$ cat config.mk
export PLATFORM = asap7
export DESIGN_NAME = alut_age_sweep14_flat
export DESIGN_NICKNAME = d
export VERILOG_FILES = /design/src/rtl/alut_age_sweep14_pkg.sv /design/src/rtl/alut_age_sweep14_if.sv /design/src/rtl/alut_age_sweep14_cmp.sv /design/src/rtl/alut_age_sweep14.sv /design/src/flat_wrapper.sv
export SDC_FILE = /design/constraint.sdc
export NUM_CORES = 1
export LEC_CHECK = 0
export BUFFER_PORTS_ARGS = -buffer_cell BUFx3_ASAP7_75t_R
export CAP_MARGIN = 10
export CORE_MARGIN = 1
export CORE_UTILIZATION = 35
export CORNER = TC
export CTS_BUF_LIST = BUFx2_ASAP7_75t_R
export DETAILED_ROUTE_END_ITERATION = 16
export MAX_ROUTING_LAYER = M5
export PLACE_DENSITY = 0.57
export SYNTH_ARGS = -nofsm -noshare
export SYNTH_HDL_FRONTEND = slang
export SYNTH_SLANG_ARGS = --single-unit
$ cat constraint.sdc
# times in ps, capacitances in fF
create_clock -name pclk14 -period 1040 [get_ports pclk14]
set_input_delay 0 -clock pclk14 [delete_from_list [all_inputs] [get_ports pclk14]]
set_output_delay 0 -clock pclk14 [all_outputs]
set_load 1 [all_outputs]
$ cat src/rtl/alut_age_sweep14_pkg.sv
// -----------------------------------------------------------------------------
// alut_pkg14: shared definitions for the ALUT aging logic.
//   - ALUT entry field bit positions (valid, port, MAC, timestamp)
//   - default entry/address/time widths and entry count
//   - state encoding of the age-sweep FSM
// -----------------------------------------------------------------------------
package alut_pkg14;

    localparam int DW_DEF = 83;   // entry width
    localparam int AW_DEF = 8;    // entry RAM address width
    localparam int TW_DEF = 32;   // timestamp width
    localparam int DD_DEF = 256;  // entries swept

    // Entry layout: {valid, port[1:0], mac[47:0], timestamp[31:0]}
    localparam int VALID_BIT = 82;
    localparam int PORT_MSB  = 81;
    localparam int PORT_LSB  = 80;
    localparam int MAC_MSB   = 79;
    localparam int MAC_LSB   = 32;
    localparam int TS_MSB    = 31;
    localparam int TS_LSB    = 0;

    typedef enum logic [2:0] {
        ST_IDLE,
        ST_READ,
        ST_CHECK,
        ST_WRITE,
        ST_NEXT
    } sweep_state_t;

endpackage

$ cat src/rtl/alut_age_sweep14_if.sv
// -----------------------------------------------------------------------------
// alut_age_sweep14_if: ALUT entry RAM age-checker port plus the snooped
// address-checker write port.
//   master : the age sweeper (drives age-port address/write/data, reads the
//            registered read data and observes the address-checker writes)
//   slave  : the RAM / address-checker side
// -----------------------------------------------------------------------------
interface alut_age_sweep14_if
    import alut_pkg14::*;
#(
    parameter int AW = AW_DEF,
    parameter int DW = DW_DEF
);
    logic [AW-1:0] mem_addr_age14;        // age-port address
    logic          mem_write_age14;       // age-port write strobe (1 = write)
    logic [DW-1:0] mem_write_data_age14;  // age-port write data
    logic [DW-1:0] mem_read_data_age14;   // age-port read data, one cycle late
    logic [AW-1:0] mem_addr_add14;        // address-checker port address
    logic          mem_write_add14;       // address-checker port write strobe

    modport master (
        output mem_addr_age14, mem_write_age14, mem_write_data_age14,
        input  mem_read_data_age14, mem_addr_add14, mem_write_add14
    );

    modport slave (
        input  mem_addr_age14, mem_write_age14, mem_write_data_age14,
        output mem_read_data_age14, mem_addr_add14, mem_write_add14
    );
endinterface

$ cat src/rtl/alut_age_sweep14_cmp.sv
// -----------------------------------------------------------------------------
// alut_age_cmp14: combinational expiry test for one ALUT entry.
//   i_entry          : entry word as read from the RAM
//   i_t_latched      : current time captured at sweep start
//   i_thresh_latched : maximum allowed age captured at sweep start
//   o_expired        : entry is valid and older than the threshold
// Age is computed modulo 2**TW so a timestamp taken before the time counter
// wrapped still yields the correct (small) age.
// -----------------------------------------------------------------------------
module alut_age_cmp14
    import alut_pkg14::*;
#(
    parameter int DW = DW_DEF,
    parameter int TW = TW_DEF
) (
    input  logic [DW-1:0] i_entry,
    input  logic [TW-1:0] i_t_latched,
    input  logic [TW-1:0] i_thresh_latched,
    output logic          o_expired
);
    logic [TW-1:0] w_age;
    logic          w_unused_fields;

    assign w_age     = i_t_latched - i_entry[TS_LSB +: TW];
    assign o_expired = i_entry[VALID_BIT] && (w_age > i_thresh_latched);

    // Port and MAC play no part in aging.
    assign w_unused_fields = &{1'b0, i_entry[PORT_MSB:MAC_LSB]};
endmodule

$ cat src/rtl/alut_age_sweep14.sv
// -----------------------------------------------------------------------------
// alut_age_sweep14: ALUT age sweeper on the age-checker RAM port.
//   pclk14 / p_rst14      : clock, synchronous active-high reset
//   start14               : one-cycle sweep request (ignored while busy)
//   curr_time14           : free-running time, captured at start
//   age_thresh14          : maximum allowed age, captured at start
//   mem_if (master)       : age-port address/write/data, registered read
//                           data, snooped address-checker write port
//   busy14                : sweep in progress
//   done14                : one-cycle sweep-complete pulse
//   aged_cnt14            : entries invalidated in the last sweep
// Each entry is read, tested, and (if expired) overwritten with zero. A write
// from the address checker to the entry under test means it was relearned,
// so the entry is skipped.
// -----------------------------------------------------------------------------
module alut_age_sweep14
    import alut_pkg14::*;
#(
    parameter int DW = DW_DEF,
    parameter int DD = DD_DEF,
    parameter int AW = AW_DEF,
    parameter int TW = TW_DEF
) (
    input  logic                     pclk14,
    input  logic                     p_rst14,
    input  logic                     start14,
    input  logic [TW-1:0]            curr_time14,
    input  logic [TW-1:0]            age_thresh14,
    alut_age_sweep14_if.master       mem_if,
    output logic                     busy14,
    output logic                     done14,
    output logic [AW:0]              aged_cnt14
);
    localparam logic [AW-1:0] LAST_ADDR = AW'(DD - 1);

    sweep_state_t  r_state;
    sweep_state_t  w_next_state;
    logic [AW-1:0] r_addr;
    logic [TW-1:0] r_t_latched;
    logic [TW-1:0] r_thresh_latched;
    logic          r_conflict;
    logic [AW:0]   r_aged_cnt;

    logic          w_hit;
    logic          w_last;
    logic          w_expired;
    logic [AW-1:0] w_addr;
    logic          w_write;
    logic          w_busy;
    logic          w_done;

    alut_age_cmp14 #(.DW(DW), .TW(TW)) u_cmp (
        .i_entry          (mem_if.mem_read_data_age14),
        .i_t_latched      (r_t_latched),
        .i_thresh_latched (r_thresh_latched),
        .o_expired        (w_expired)
    );

    // Address checker writing the entry currently being aged.
    assign w_hit  = mem_if.mem_write_add14 && (mem_if.mem_addr_add14 == r_addr);
    assign w_last = (r_addr == LAST_ADDR);

    // NOTE: reset is sampled on the clock edge, so it sits inside the clocked
    // branch rather than in the sensitivity list.
    always_ff @(posedge pclk14) begin
        if (p_rst14) begin
            r_state          <= ST_IDLE;
            r_addr           <= '0;
            r_t_latched      <= '0;
            r_thresh_latched <= '0;
            r_conflict       <= 1'b0;
            r_aged_cnt       <= '0;
        end else begin
            // NOTE: non-blocking assignments so every register samples the
            // pre-edge values regardless of statement order.
            r_state <= w_next_state;
            case (r_state)
                ST_IDLE: begin
                    if (start14) begin
                        r_t_latched      <= curr_time14;
                        r_thresh_latched <= age_thresh14;
                        r_addr           <= '0;
                        r_aged_cnt       <= '0;
                    end
                end
                ST_READ:  r_conflict <= w_hit;
                ST_CHECK: if (w_hit) r_conflict <= 1'b1;
                ST_WRITE: if (!w_hit) r_aged_cnt <= r_aged_cnt + (AW+1)'(1);
                ST_NEXT:  if (!w_last) r_addr <= r_addr + AW'(1);
                default: ;
            endcase
        end
    end

    always_comb begin
        // NOTE: every output gets a default first so no path infers a latch.
        w_next_state = r_state;
        w_addr       = r_addr;
        w_write      = 1'b0;
        w_busy       = 1'b1;
        w_done       = 1'b0;
        case (r_state)
            ST_IDLE: begin
                w_addr = '0;
                w_busy = 1'b0;
                if (start14) w_next_state = ST_READ;
            end
            ST_READ: w_next_state = ST_CHECK;
            ST_CHECK: begin
                // A same-cycle hit counts as a conflict immediately.
                if (w_expired && !r_conflict && !w_hit) w_next_state = ST_WRITE;
                else                                    w_next_state = ST_NEXT;
            end
            ST_WRITE: begin
                w_write      = !w_hit;
                w_next_state = ST_NEXT;
            end
            ST_NEXT: begin
                if (w_last) begin
                    w_done       = 1'b1;
                    w_busy       = 1'b0;
                    w_next_state = ST_IDLE;
                end else begin
                    w_next_state = ST_READ;
                end
            end
            default: begin
                w_addr       = '0;
                w_busy       = 1'b0;
                w_next_state = ST_IDLE;
            end
        endcase
    end

    assign mem_if.mem_addr_age14       = w_addr;
    assign mem_if.mem_write_age14      = w_write;
    assign mem_if.mem_write_data_age14 = '0;  // expired entries become invalid
    assign busy14                      = w_busy;
    assign done14                      = w_done;
    assign aged_cnt14                  = r_aged_cnt;
endmodule
$ cat src/flat_wrapper.sv
// flat-port wrapper written by rule: the top's interface ports become plain ports
module alut_age_sweep14_flat import alut_pkg14::*;
#(
    parameter int DW = DW_DEF,
    parameter int DD = DD_DEF,
    parameter int AW = AW_DEF,
    parameter int TW = TW_DEF
)
  (pclk14, p_rst14, start14, curr_time14, age_thresh14, busy14, done14, aged_cnt14, mem_if_mem_addr_age14, mem_if_mem_write_age14, mem_if_mem_write_data_age14, mem_if_mem_read_data_age14, mem_if_mem_addr_add14, mem_if_mem_write_add14);
  alut_age_sweep14_if #(.AW(AW), .DW(DW)) mem_if_i ();
  input  logic pclk14;
  input  logic p_rst14;
  input  logic start14;
  input  logic [TW-1:0] curr_time14;
  input  logic [TW-1:0] age_thresh14;
  output logic busy14;
  output logic done14;
  output logic [AW:0] aged_cnt14;
  output wire logic [$bits(mem_if_i.mem_addr_age14)-1:0] mem_if_mem_addr_age14;
  output wire logic [$bits(mem_if_i.mem_write_age14)-1:0] mem_if_mem_write_age14;
  output wire logic [$bits(mem_if_i.mem_write_data_age14)-1:0] mem_if_mem_write_data_age14;
  input wire logic [$bits(mem_if_i.mem_read_data_age14)-1:0] mem_if_mem_read_data_age14;
  input wire logic [$bits(mem_if_i.mem_addr_add14)-1:0] mem_if_mem_addr_add14;
  input wire logic [$bits(mem_if_i.mem_write_add14)-1:0] mem_if_mem_write_add14;
  assign mem_if_mem_addr_age14 = mem_if_i.mem_addr_age14;
  assign mem_if_mem_write_age14 = mem_if_i.mem_write_age14;
  assign mem_if_mem_write_data_age14 = mem_if_i.mem_write_data_age14;
  assign mem_if_i.mem_read_data_age14 = mem_if_mem_read_data_age14;
  assign mem_if_i.mem_addr_add14 = mem_if_mem_addr_add14;
  assign mem_if_i.mem_write_add14 = mem_if_mem_write_add14;
  alut_age_sweep14 #(.DW(DW), .DD(DD), .AW(AW), .TW(TW)) u_core (.pclk14(pclk14), .p_rst14(p_rst14), .start14(start14), .curr_time14(curr_time14), .age_thresh14(age_thresh14), .mem_if(mem_if_i), .busy14(busy14), .done14(done14), .aged_cnt14(aged_cnt14));
endmodule
$ cat asap7_excerpts/config.mk
# Some lines of asap7/config.mk
# A value set with ?= is a default, which the design's own settings replace.
export DONT_USE_CELLS          = *x1p*_ASAP7* *xp*_ASAP7*
export DONT_USE_CELLS          += SDF* ICG*
export PLACE_DENSITY ?= 0.60
export MIN_ROUTING_LAYER       ?= M2
export MIN_CLK_ROUTING_LAYER   ?= M4
export MAX_ROUTING_LAYER       ?= M7
$ cat asap7_excerpts/tech.lef
# Some lines of asap7/lef/asap7_tech_1x_201209.lef
LAYER M1
  TYPE ROUTING ;
  DIRECTION VERTICAL ;
  PITCH 0.036 ;
  WIDTH 0.018 ;
END M1
LAYER M2
  TYPE ROUTING ;
  DIRECTION HORIZONTAL ;
  WIDTH 0.018 ;
  PITCH 0.045 0.036 ;
END M2
LAYER M3
  TYPE ROUTING ;
  DIRECTION VERTICAL ;
  PITCH 0.036 ;
  WIDTH 0.018 ;
END M3
LAYER M4
  TYPE ROUTING ;
  DIRECTION HORIZONTAL ;
  PITCH 0.048 ;
  WIDTH 0.024 ;
END M4
LAYER M5
  TYPE ROUTING ;
  DIRECTION VERTICAL ;
  PITCH 0.048 ;
  WIDTH 0.024 ;
END M5
LAYER M6
  TYPE ROUTING ;
  DIRECTION HORIZONTAL ;
  PITCH 0.064 ;
  WIDTH 0.032 ;
END M6
LAYER M7
  TYPE ROUTING ;
  DIRECTION VERTICAL ;
  PITCH 0.064 ;
  WIDTH 0.032 ;
  TYPE ROUTING ;
  DIRECTION VERTICAL ;
END M7
# Some lines of asap7/lef/asap7sc7p5t_28_R_1x_220121a.lef
SITE asap7sc7p5t
  CLASS CORE ;
  SIZE 0.054 BY 0.270 ;
END asap7sc7p5t
$ cat asap7_excerpts/setRC.tcl
# Some lines of asap7/setRC.tcl
# Resistance in kohm and capacitance in fF, per um of wire. Final timing uses extracted values instead.
set_layer_rc -layer M2 -resistance 4.62311E-02 -capacitance 1.84542E-01
set_layer_rc -layer M3 -resistance 3.63251E-02 -capacitance 1.53955E-01
set_layer_rc -layer M4 -resistance 2.03083E-02 -capacitance 1.89434E-01
set_layer_rc -layer M5 -resistance 1.93005E-02 -capacitance 1.71593E-01
set_layer_rc -layer M6 -resistance 1.18619E-02 -capacitance 1.76146E-01
set_layer_rc -layer M7 -resistance 1.25311E-02 -capacitance 1.47030E-01
set_wire_rc -signal -resistance 3.23151E-02 -capacitance 1.73323E-01
set_wire_rc -clock -resistance 5.13971E-02 -capacitance 1.44549E-01
$ cat asap7_excerpts/cells.lib
/* Excerpt of the cell library that the flow read, with its values unchanged. Cells: for some kinds
   of gate, the type with the most instances after synthesis of run 1. Some cells of the worst setup
   path after synthesis of run 1 are included. Delay tables are given for some arcs of that path.
   The other tables are samples, cut to their first index points. All files have the units and
   conditions of the first. Other cells, attributes and tables are omitted. */
/* asap7/lib/NLDM/asap7sc7p5t_AO_RVT_TT_nldm_211120.lib.gz */
library (asap7sc7p5t_AO_RVT_TT_nldm_211120) {
  delay_model : table_lookup;
  capacitive_load_unit (1,ff);
  leakage_power_unit : "1pW";
  time_unit : "1ps";
  voltage_unit : "1V";
  nom_temperature : 25;
  nom_voltage : 0.7;
  operating_conditions (PVT_0P7V_25C) {
    process : 1;
    temperature : 25;
    voltage : 0.7;
  }
  lu_table_template (delay_template_7x7_x1) {
    variable_1 : input_net_transition;
    variable_2 : total_output_net_capacitance;
  }
  cell (AOI21x1_ASAP7_75t_R) {
    area : 0.11664;
    pin (Y) {
      direction : output;
      function : "(!A1 * !B) + (!A2 * !B)";
      timing () {
        related_pin : "A2";
        timing_sense : negative_unate;
        timing_type : combinational;
        cell_rise (delay_template_7x7_x1) {
          index_1 ("5, 10, 20, 40, 80, 160, 320");
          index_2 ("0.36, 0.72, 1.44, 2.88, 5.76, 11.52, 23.04");
          values ( \
            "8.81627, 10.2534, 13.0825, 18.6841, 29.846, 52.1161, 96.6249", \
            "10.205, 11.6247, 14.4887, 20.0967, 31.2791, 53.5571, 98.0454", \
            "12.4691, 14.1163, 17.1697, 22.8172, 33.9947, 56.2696, 100.784", \
            "15.6743, 17.6764, 21.3561, 27.8388, 39.3208, 61.6117, 106.311", \
            "20.0445, 22.7222, 27.3163, 35.4464, 48.9634, 72.4076, 117.14", \
            "26.1347, 29.6034, 35.6474, 46.218, 63.007, 91.2883, 138.723", \
            "35.3782, 39.8761, 47.9934, 61.3944, 83.2175, 118.549, 175.997" \
          );
        }
      }
    }
    pin (A1) {
      direction : input;
      capacitance : 1.11252;
      rise_capacitance : 1.09883;
      fall_capacitance : 1.11252;
    }
    pin (A2) {
      direction : input;
      capacitance : 0.963289;
      rise_capacitance : 0.963289;
      fall_capacitance : 0.962465;
    }
    pin (B) {
      direction : input;
      capacitance : 1.13437;
      rise_capacitance : 1.13437;
      fall_capacitance : 1.1324;
    }
  }
}
/* asap7/lib/NLDM/asap7sc7p5t_INVBUF_RVT_TT_nldm_220122.lib.gz */
library (asap7sc7p5t_INVBUF_RVT_TT_nldm_211120) {
  cell (BUFx2_ASAP7_75t_R) {
    area : 0.0729;
    leakage_power () {
      value : 136.426;
    }
    pin (Y) {
      direction : output;
      function : "A";
    }
    pin (A) {
      direction : input;
      capacitance : 0.534279;
      rise_capacitance : 0.534279;
      fall_capacitance : 0.53423;
    }
  }
}
/* asap7/lib/NLDM/asap7sc7p5t_SEQ_RVT_TT_nldm_220123.lib */
library (asap7sc7p5t_SEQ_RVT_TT_nldm_220123) {
  power_lut_template (passive_power_template_7x1) {
    variable_1 : input_transition_time;
  }
  cell (DFFHQNx1_ASAP7_75t_R) {
    area : 0.2916;
    leakage_power () {
      value : 229.737;
    }
    pin (QN) {
      direction : output;
      function : "IQN";
    }
    pin (CLK) {
      direction : input;
      capacitance : 0.474736;
      rise_capacitance : 0.474467;
      fall_capacitance : 0.474736;
      internal_power () {
        when : "(!D * !QN)";
        fall_power (passive_power_template_7x1) {
          index_1 ("5, 10");
          values ( \
            "0.573837, 0.570405" \
          );
        }
      }
    }
    pin (D) {
      direction : input;
      capacitance : 0.558822;
      rise_capacitance : 0.558822;
      fall_capacitance : 0.555706;
    }
    ff (IQN,IQNN) {
      clocked_on : "CLK";
      next_state : "!D";
    }
  }
}
/* asap7/lib/NLDM/asap7sc7p5t_SIMPLE_RVT_TT_nldm_211120.lib.gz */
library (asap7sc7p5t_SIMPLE_RVT_TT_nldm_211120) {
  lu_table_template (delay_template_7x7_x1) {
    variable_1 : input_net_transition;
    variable_2 : total_output_net_capacitance;
  }
  cell (NAND2x1_ASAP7_75t_R) {
    area : 0.08748;
    leakage_power () {
      value : 91.2355;
    }
    pin (Y) {
      direction : output;
      function : "(!A) + (!B)";
    }
    pin (A) {
      direction : input;
      capacitance : 0.990183;
      rise_capacitance : 0.990183;
      fall_capacitance : 0.953971;
    }
    pin (B) {
      direction : input;
      capacitance : 0.990331;
      rise_capacitance : 0.988843;
      fall_capacitance : 0.990331;
    }
  }
  cell (OR4x1_ASAP7_75t_R) {
    area : 0.10206;
    pin (Y) {
      direction : output;
      function : "(A) + (B) + (C) + (D)";
      timing () {
        related_pin : "C";
        timing_sense : positive_unate;
        timing_type : combinational;
        cell_fall (delay_template_7x7_x1) {
          index_1 ("5, 10, 20, 40, 80, 160, 320");
          index_2 ("0.72, 1.44, 2.88, 5.76, 11.52, 23.04, 46.08");
          values ( \
            "35.9731, 40.037, 46.6531, 57.6871, 77.3839, 115.103, 189.812", \
            "37.0221, 41.0928, 47.6996, 58.7343, 78.4318, 116.153, 190.878", \
            "39.0437, 43.1296, 49.7185, 60.7637, 80.4681, 118.192, 192.902", \
            "42.902, 46.9748, 53.553, 64.5761, 84.3151, 121.999, 196.723", \
            "48.9047, 53.1594, 59.9944, 71.2785, 91.1183, 128.847, 203.599", \
            "57.799, 62.252, 69.3914, 80.9664, 101.113, 139.253, 214.079", \
            "72.4638, 77.395, 85.0351, 97.0847, 117.632, 155.857, 231.049" \
          );
        }
      }
    }
    pin (A) {
      direction : input;
      capacitance : 0.596175;
      rise_capacitance : 0.596175;
      fall_capacitance : 0.592498;
    }
    pin (B) {
      direction : input;
      capacitance : 0.551855;
      rise_capacitance : 0.541074;
      fall_capacitance : 0.551855;
    }
    pin (C) {
      direction : input;
      capacitance : 0.547777;
      rise_capacitance : 0.537029;
      fall_capacitance : 0.547777;
    }
    pin (D) {
      direction : input;
      capacitance : 0.567232;
      rise_capacitance : 0.554792;
      fall_capacitance : 0.567232;
    }
  }
}
# Cells and area after synthesis of run 1, for the excerpt's cell types

Cells by type:

| cell                          | number | total area (sq um) |
|---|---|---|
| BUFx2                         | 127    | 9.258 |
| NAND2x1                       | 103    | 9.010 |
| DFFHQNx1                      | 85     | 24.786 |
| AOI21x1                       | 21     | 2.449 |
| OR4x1                         | 14     | 1.429 |
| types not in the excerpt (38) | 585    | 68.191 |
| all cells                     | 935    | 115.124 |

# Slew, load and delay along the worst setup path after synthesis of run 1

OpenSTA, ideal clock, no wires.

Path type: register -> register
Launch clock arrival: 0.0 ps

Arcs:

| cell     | arc       | edge in and out | slew at the input (ps) | fanout | output load (fF) | arc delay (ps) |
|---|---|---|---|---|---|---|
| DFFHQNx1 | CLK to QN | rise to fall    | 0.0                    | 4      | 2.79             | 56.7 |
| AND2x2   | A to Y    | fall to fall    | 34.4                   | 1      | 1.49             | 30.3 |
| FAx1     | CI to CON | fall to rise    | 10.8                   | 2      | 1.56             | 27.1 |
| INVx1    | A to Y    | rise to fall    | 50.8                   | 1      | 0.96             | 16.0 |
| MAJx2    | C to Y    | fall to fall    | 17.8                   | 2      | 1.54             | 31.2 |
| OA21x2   | A2 to Y   | fall to fall    | 13.3                   | 3      | 1.62             | 26.6 |
| OR4x1    | C to Y    | fall to fall    | 12.0                   | 4      | 3.54             | 50.6 |
| AOI21x1  | A2 to Y   | fall to rise    | 32.9                   | 3      | 2.38             | 23.9 |
| NOR2x1   | B to Y    | rise to fall    | 30.7                   | 2      | 1.32             | 16.7 |
| AO221x1  | B2 to Y   | fall to fall    | 17.0                   | 2      | 0.98             | 32.0 |
| OR4x1    | D to Y    | fall to fall    | 14.0                   | 2      | 1.57             | 43.1 |
| OR5x1    | C to Y    | fall to fall    | 20.0                   | 1      | 1.01             | 48.0 |
| NOR2x1   | B to Y    | fall to rise    | 18.4                   | 2      | 1.67             | 16.3 |
| OA21x2   | B to Y    | rise to rise    | 20.9                   | 1      | 0.81             | 23.8 |
| AO211x2  | B to Y    | rise to rise    | 9.6                    | 3      | 1.93             | 25.6 |
| AO21x2   | A1 to Y   | rise to rise    | 15.4                   | 1      | 0.56             | 20.4 |

Arrival: 488.4 ps
Data required time: 1023.0 ps
Setup slack: 534.6 ps

==> results of run 1 <==
==> critical path: stages (launching register included) <==
cell and delay [ps]:
DFFHQNx1 93, XOR2x2 52, OA211x2 44, OA21x2 28, AO211x2 29, AO221x2 41, XNOR2x1 28, AO221x1 36
OR4x1 45, OR5x1 49, NOR2x1 20, OA21x2 27, AO211x2 28, AOI211x1 17, BUFx2 23
==> cell usage in the layout (no fill, tap or decap), types with 25 or more instances in the layout <==
cell / n
OA21x2: 26
BUFx2: 267
INVx1: 33
NAND2x1: 103
XNOR2x2: 47
BUFx3: 130
TIELOx1: 83
AND4x1: 30
AO21x1: 25
AND2x2: 48
DFFHQNx1: 85
XOR2x2: 52
OA211x2: 84
NOR2x1: 34
OR2x2: 35
==> kinds of logic (layout without fill, tap and decap cells) <==
kind of cell	Yosys count	count (layout)	synth area share (%)
fa+ha+maj	19	19	2.23
simple gates	312	312	24.6
buf+inv	167	438	9.89
flops	85	85	21.5
other cells	1	83	0.0380
compound gates	251	251	27.8
xor+xnor	100	100	13.9
==> registers in the layout, summed over array words and instances, names as in the netlist <==
| signal | count |
|---|---|
| u_core.r_t_latched | 32 |
| u_core.r_state | 3 |
| u_core.r_addr | 8 |
| u_core.r_conflict | 1 |
| u_core.r_thresh_latched | 32 |
| u_core.aged_cnt14 | 9 |
==> layer usage <==
metal | vias up | wire (um) | part of all wire [%]
M1 | 3854 | - | -
M2 | 4942 | 1120 | 42
M3 | 392 | 1230 | 46
M4 | 132 | 168 | 6.3
M5 | 0 | 136 | 5.1
M6 | 0 | 0 | 0
M7 | - | 0 | 0
==> layout make-up <==
type	count	area, um^2	area share, %
tie cells	83	3.63	2.52
well taps	132	3.85	2.67
clock buffers	9	0.656	0.455
clock inverters	7	0.642	0.445
repair buffers	388	30.2	20.9
flip-flops and latches	85	24.8	17.2
inverters	34	1.50	1.04
multi-input cells	682	78.9	54.7
==> how the worst max path moves through the flow <==
stage	startpoint	end	slack [ps]	cells after the start
CTS	u_core.r_t_latched[10]	u_core.r_state[2]	481	14
detailed placement	u_core.r_t_latched[10]	u_core.r_state[1]	489	13
global placement	u_core.r_t_latched[10]	u_core.r_state[1]	494	13
global route	u_core.r_t_latched[10]	u_core.r_state[2]	464	14
finish	u_core.r_t_latched[10]	u_core.r_state[2]	480	14
floorplan	u_core.r_t_latched[0]	u_core.r_state[1]	535	15
==> stage by stage <==
stage | setup slack [ps] | util [%]
floorplan | 535 | -
global placement | 494 | 38.5
detailed placement | 489 | 38.5
CTS | 481 | 44.2
global route | 464 | 44.7
finish | 480 | 44.7
==> where the power goes <==
group	switching (uW)	internal [uW]
logic	170	214
registers	36.8	135
clock network	39.7	12.5
==> repair_timing <==
| item | in CTS | in global routing |
|---|---|---|
| hold buffers | 233 | 25 |
| resized for setup | 0 | 0 |
| endpoints found under the hold margin | 71 | 25 |
==> results.toml, run 1 <==
[timing]
finalSetupViolations = 0
finalCritPeriodShare_pct = 53.8
skew_ps = 8.64
worstMarginPinSlew_ps = 221
drv_slew = 0
hold_viol_final = 0
period_minus_slack_ps = 560
fin_hold_ws_ps = 7.47
fmax_mhz = 1790
rsz0062_at_grt = "false"
setup_tns_ps = 0
max_slew_margin_pct = 30.8

[critical_path]
crit_type = "reg2reg"
reg2reg_to = "u_core.r_state[2]"
critPathMaxFanout = 9
cp-start-kind = "flip-flop"
required_ps = 1116
cp.arrival_ps = 636
r2r_slack_ps = 480
critPathCaptureType = "flip-flop"
ff2ff_path_depth = 14
rr_startpoint = "u_core.r_t_latched[10]"

[global_routing]
m4_usage_pct = 2.36
grt_util_m2_pct = 18.2
first_global_vias = 8796
grt_first_pass_wirelength_um = 4180
grt-ovfl-total = 0
grt_util_all_layers_pct = 10.2
grt_max_degree = 72
grt_use_m3_pct = 15.2
top_usage_layer = "M2"

[power]
power.density_nw_per_um2 = 4220
p_leak_uw = 0.122
ir_worst_vdd_v = 0.00119
power_uw = 609

[yosys]
synth_cell_type_count = 43
post-synth-top-area-cell = "DFFHQNx1"
ys_async_sr_fraction_pct = 0
synth_area_um2 = 115
synth_commonest_cells = "BUFx2 (127), NAND2x1 (103), DFFHQNx1 (85)"
netlist_instances = 935
yosysTopAreaCellShare_pct = 21.5
synthFlopType = "DFFHQNx1"
ys_seq_area_share_pct = 21.5
synth.most_common_cell = "BUFx2"
yosysWarnings = 1
ys_ff_latch = 85
synth.area.top_cells = "DFFHQNx1 (22%), OA211x2 (8.5%), BUFx2 (8.0%), NAND2x1 (7.8%), XOR2x2 (7.2%)"
avgSynthCellArea_um2 = 0.123

[detailed_routing]
detail-route-antenna-nets = 0
firstDrtPassIters = 4
routedWlPerCell_um = 1.87
vias_per_cell = 6.56
wirelength_um = 2650
route.detailed.drc = 0
dr.first_iter.drc_count = 226
vias = 9320

[floorplan]
row_count = 66
core-area_um2 = 322
ios = 262
start_util_pct = 35.7
die_w_um = 20.1
die_y_um = 20.1
dieArea_um2 = 405

[run_status]
status = "complete, no violations"

[final_layout]
fin_cells = 1420
area_growth_pct = 25.2
diodes = 0
fin_nets = 1443
fillers = 1771
drive_gt1_share_pct = 57.9
post-route-cell-area_um2 = 144

[hold_path]
min_path_cells = 5
hp-start = "age_thresh14[21]"
min_to = "u_core.r_thresh_latched[21]"
hold_class = "in2reg"

[place]
port_buffers = 128
dp_hpwl_um = 2000
placed_cells = 1146
routabilityCongestion = 0.602
post_dp_cell_area_um2 = 124

[clock_tree]
numCtsBuffers = 9
clock_tree.root_cell = "BUFx2"
cts_buffer_depth = 2
post-cts-setup-buffer-count = 0
clkSinkCount = 85
h-tree-depth = 3
cts.reportedPaths.clkPinSlew_ps = 51
cts_tree = "built"
insertion_delay_ps = 75

[flow_run]
max-cap-violations = 0
No activity file was read; power rests on OpenSTA's default activity.
==> run 2, diff against run 1 <==
Settings changed: ABC_AREA set to 1, PLACE_DENSITY 0.57 to 0.56.
Clock period 1040 ps to 538 ps, I/O delays scaled along.
==> results.toml, run 2 <==
[yosys]
synth.most_common_cell = "INVx1"
synth_area_um2 = 126
synth.area.top_cells = "DFFHQNx1 (20%), NAND2x1 (9.5%), AOI21x1 (9.4%), NOR2x1 (8.3%), XOR2x2 (7.5%)"
netlist_instances = 1143
post-synth-top-area-cell = "DFFHQNx1"
yosysTopAreaCellShare_pct = 19.7
synthFlopType = "DFFHQNx1"
synth_commonest_cells = "INVx1 (156), NAND2x1 (137), NOR2x1 (120)"
ys_seq_area_share_pct = 19.7
synth_cell_type_count = 37
ys_async_sr_fraction_pct = 0
avgSynthCellArea_um2 = 0.110
ys_ff_latch = 85
yosysWarnings = 1

[timing]
finalSetupViolations = 0
finalCritPeriodShare_pct = 94.8
hold_viol_final = 0
worst_slack_ps = 27.9
fmax_mhz = 1960
worstMarginPinSlew_ps = 208
period_minus_slack_ps = 510
setup_tns_ps = 0
max_slew_margin_pct = 35.1
skew_ps = 8.09
drv_slew = 0
rsz0062_at_grt = "false"

[flow_run]
max-cap-violations = 0

[power]
pwr-share-clk_pct = 9.0
power.switching_uw = 505
power_uw = 1070
power_frac_comb_pct = 65.9
switching_share_pct = 47.2
power.share.sequential_pct = 25.1
p_leak_uw = 0.133
ir_worst_vdd_v = 0.00135
intPower_uw = 564
power.density_nw_per_um2 = 6650

[critical_path]
crit_chain = "FAx1, INVx1, NOR3x1, OAI21x1, OAI21x1, NAND3x1, OAI21x1, XOR2x2, XOR2x1, NOR2x2, NAND2x2, INVx3, NAND2x2, NOR3x1, NOR2x1, OAI21x1, AOI21x1, BUFx2"
cpMaxStageDelayCell = "DFFHQNx1"
r2r_slack_ps = 28
ff2ff_path_depth = 18
crit_buf_inv = 3
critPathMaxFanout = 5
rr_startpoint = "u_core.r_t_latched[1]"
critPathCaptureType = "flip-flop"
required_ps = 604
crit_path_max_incr_delay_ps = 86
crit_type = "reg2reg"
critical_path.top_delay_family = "simple AND/OR/NAND/NOR gates"
reg2reg_to = "u_core.r_state[2]"
cp.arrival_ps = 576
crit_path_frequent_cell = "OAI21x1"
cp-start-kind = "flip-flop"

[floorplan]
core-area_um2 = 352
die_w_um = 21.0
die_y_um = 21.0
row_count = 69
start_util_pct = 35.8
dieArea_um2 = 440
ios = 262

[clock_tree]
insertion_delay_ps = 76
clock_tree.root_cell = "BUFx2"
cts_resized = 0
cts_tree = "built"
cts.reportedPaths.clkPinSlew_ps = 50
cts_buffer_depth = 2
numCtsBuffers = 9
post-cts-setup-buffer-count = 0
holdBufCountCts = 282
clkSinkCount = 85
h-tree-depth = 3

[global_routing]
first_global_vias = 10000
grt-ovfl-total = 0
grt_first_pass_wirelength_um = 4720
grt_max_degree = 45
grt_util_all_layers_pct = 10.9

[run_status]
status = "complete, no violations"

[detailed_routing]
firstDrtPassIters = 4
routedWlPerCell_um = 1.73
route.detailed.drc = 0
detail-route-antenna-nets = 0
wirelength_um = 2960
dr.first_iter.drc_count = 103
vias_per_cell = 5.95
wl_m4_um = 212
wl_m3_um = 1320
vias = 10200
drt-m2-wl_um = 1290

[final_layout]
multi_input_area_um2 = 85.4
area_growth_pct = 27.7
drive_gt1_share_pct = 45.1
diodes = 0
final_common_cell = "BUFx2"
fillers = 2030
layout_common_cells = "BUFx2 (312), INVx1 (154), NAND2x1 (137), BUFx3 (136), NOR2x1 (120)"
regArea_um2 = 24.8
final_util_pct = 45.7
fin_nets = 1727

[hold_path]
min_to = "u_core.r_t_latched[29]"
hold_class = "in2reg"
min_path_cells = 7
hp-start = "curr_time14[29]"

[place]
port_buffers = 128
routabilityCongestion = 0.617
pre_cts_ws_ps = 40.4
dp_hpwl_um = 2390
-- run 2: changes by cell type in the layout (fill, tap and decap cells not counted), moves of 45 or more --
cell	previous run	this run
AOI21x1	21	101
BUFx2	267	312
INVx1	33	154
NOR2x1	34	120
OA211x2	84	25
OA21x2	26	71
OAI21x1	12	81
-- run 2: worst max-delay path by stage --
| stage | startpoint | to | slack, ps | cells after the start |
|---|---|---|---|---|
| final | u_core.r_t_latched[1] | u_core.r_state[2] | 28 | 18 |
| after global routing | u_core.r_t_latched[1] | u_core.r_state[2] | 1 | 19 |
| after CTS | u_core.r_t_latched[1] | u_core.r_state[2] | 24 | 18 |
| after detailed placement | u_core.r_t_latched[1] | u_core.r_state[1] | 40 | 17 |
| after global placement | u_core.r_t_latched[1] | u_core.r_state[1] | 45 | 17 |
| after floorplan | u_core.r_t_latched[0] | u_core.r_state[1] | 81 | 18 |
-- run 2: layer usage --
metal / share of wire (%) / global-route usage [%] / up-vias
M7: 0 / - / -
M6: 0 / - / 0
M5: 4.9 / 2.77 / 0
M4: 7.2 / 2.56 / 130
M3: 45 / 15.9 / 392
M2: 43 / 19.8 / 5321
M1: - / - / 4321
-- run 2: cell families (layout without fill, tap and decap cells) --
| family | Yosys count | count (layout) | share of synthesized area, % |
|---|---|---|---|
| flip-flops | 85 | 85 | 19.7 |
| adder cells (fa/ha/maj) | 3 | 3 | 0.370 |
| AND/OR/NAND/NOR | 393 | 393 | 30.8 |
| other | 1 | 83 | 0.0347 |
| buffers and inverters | 278 | 624 | 12.5 |
| AO/OA/AOI/OAI | 311 | 311 | 27.4 |
| XOR/XNOR | 72 | 72 | 9.22 |
-- run 2: per-stage QoR --
stage          hold WS (ps)  std cells  instance area, um^2
5_1_grt              -0.586       1709                  161
2_1_floorplan          6.99       1225                  130
4_1_cts               -5.46       1689                  159
6_report               7.82       1709                  161
3_3_place_gp           24.2       1392                  138
3_5_place_dp           24.8       1392                  138
-- run 2: power groups by stage --
stage / registers (uW) / logic [uW] / clock network (uW)
6_report: 268 / 705 / 96.5
2_1_floorplan: 272 / 579 / 0
4_1_cts: 268 / 706 / 99.7
3_5_place_dp: 277 / 650 / 0
5_1_grt: 271 / 745 / 105
3_3_place_gp: 277 / 645 / 0
-- run 2: cell type report --
cell class / instances / share of cell area (%)
clock buffers: 10 / 0.453
clock inverters: 5 / 0.281
inverters: 170 / 4.79
multi-input cells: 779 / 53.1
flip-flops and latches: 85 / 15.4
well taps: 138 / 2.50
tie cells: 83 / 2.26
repair buffers: 439 / 21.2
-- run 2: worst register-to-register path: stages (launching register included) --
cell,delay (ps)
DFFHQNx1,86
FAx1,50
INVx1,31
NOR3x1,24
OAI21x1,20
OAI21x1,22
NAND3x1,25
OAI21x1,16
XOR2x2,44
XOR2x1,30
NOR2x2,18
NAND2x2,17
INVx3,10
NAND2x2,19
NOR3x1,20
NOR2x1,17
OAI21x1,15
AOI21x1,15
BUFx2,20
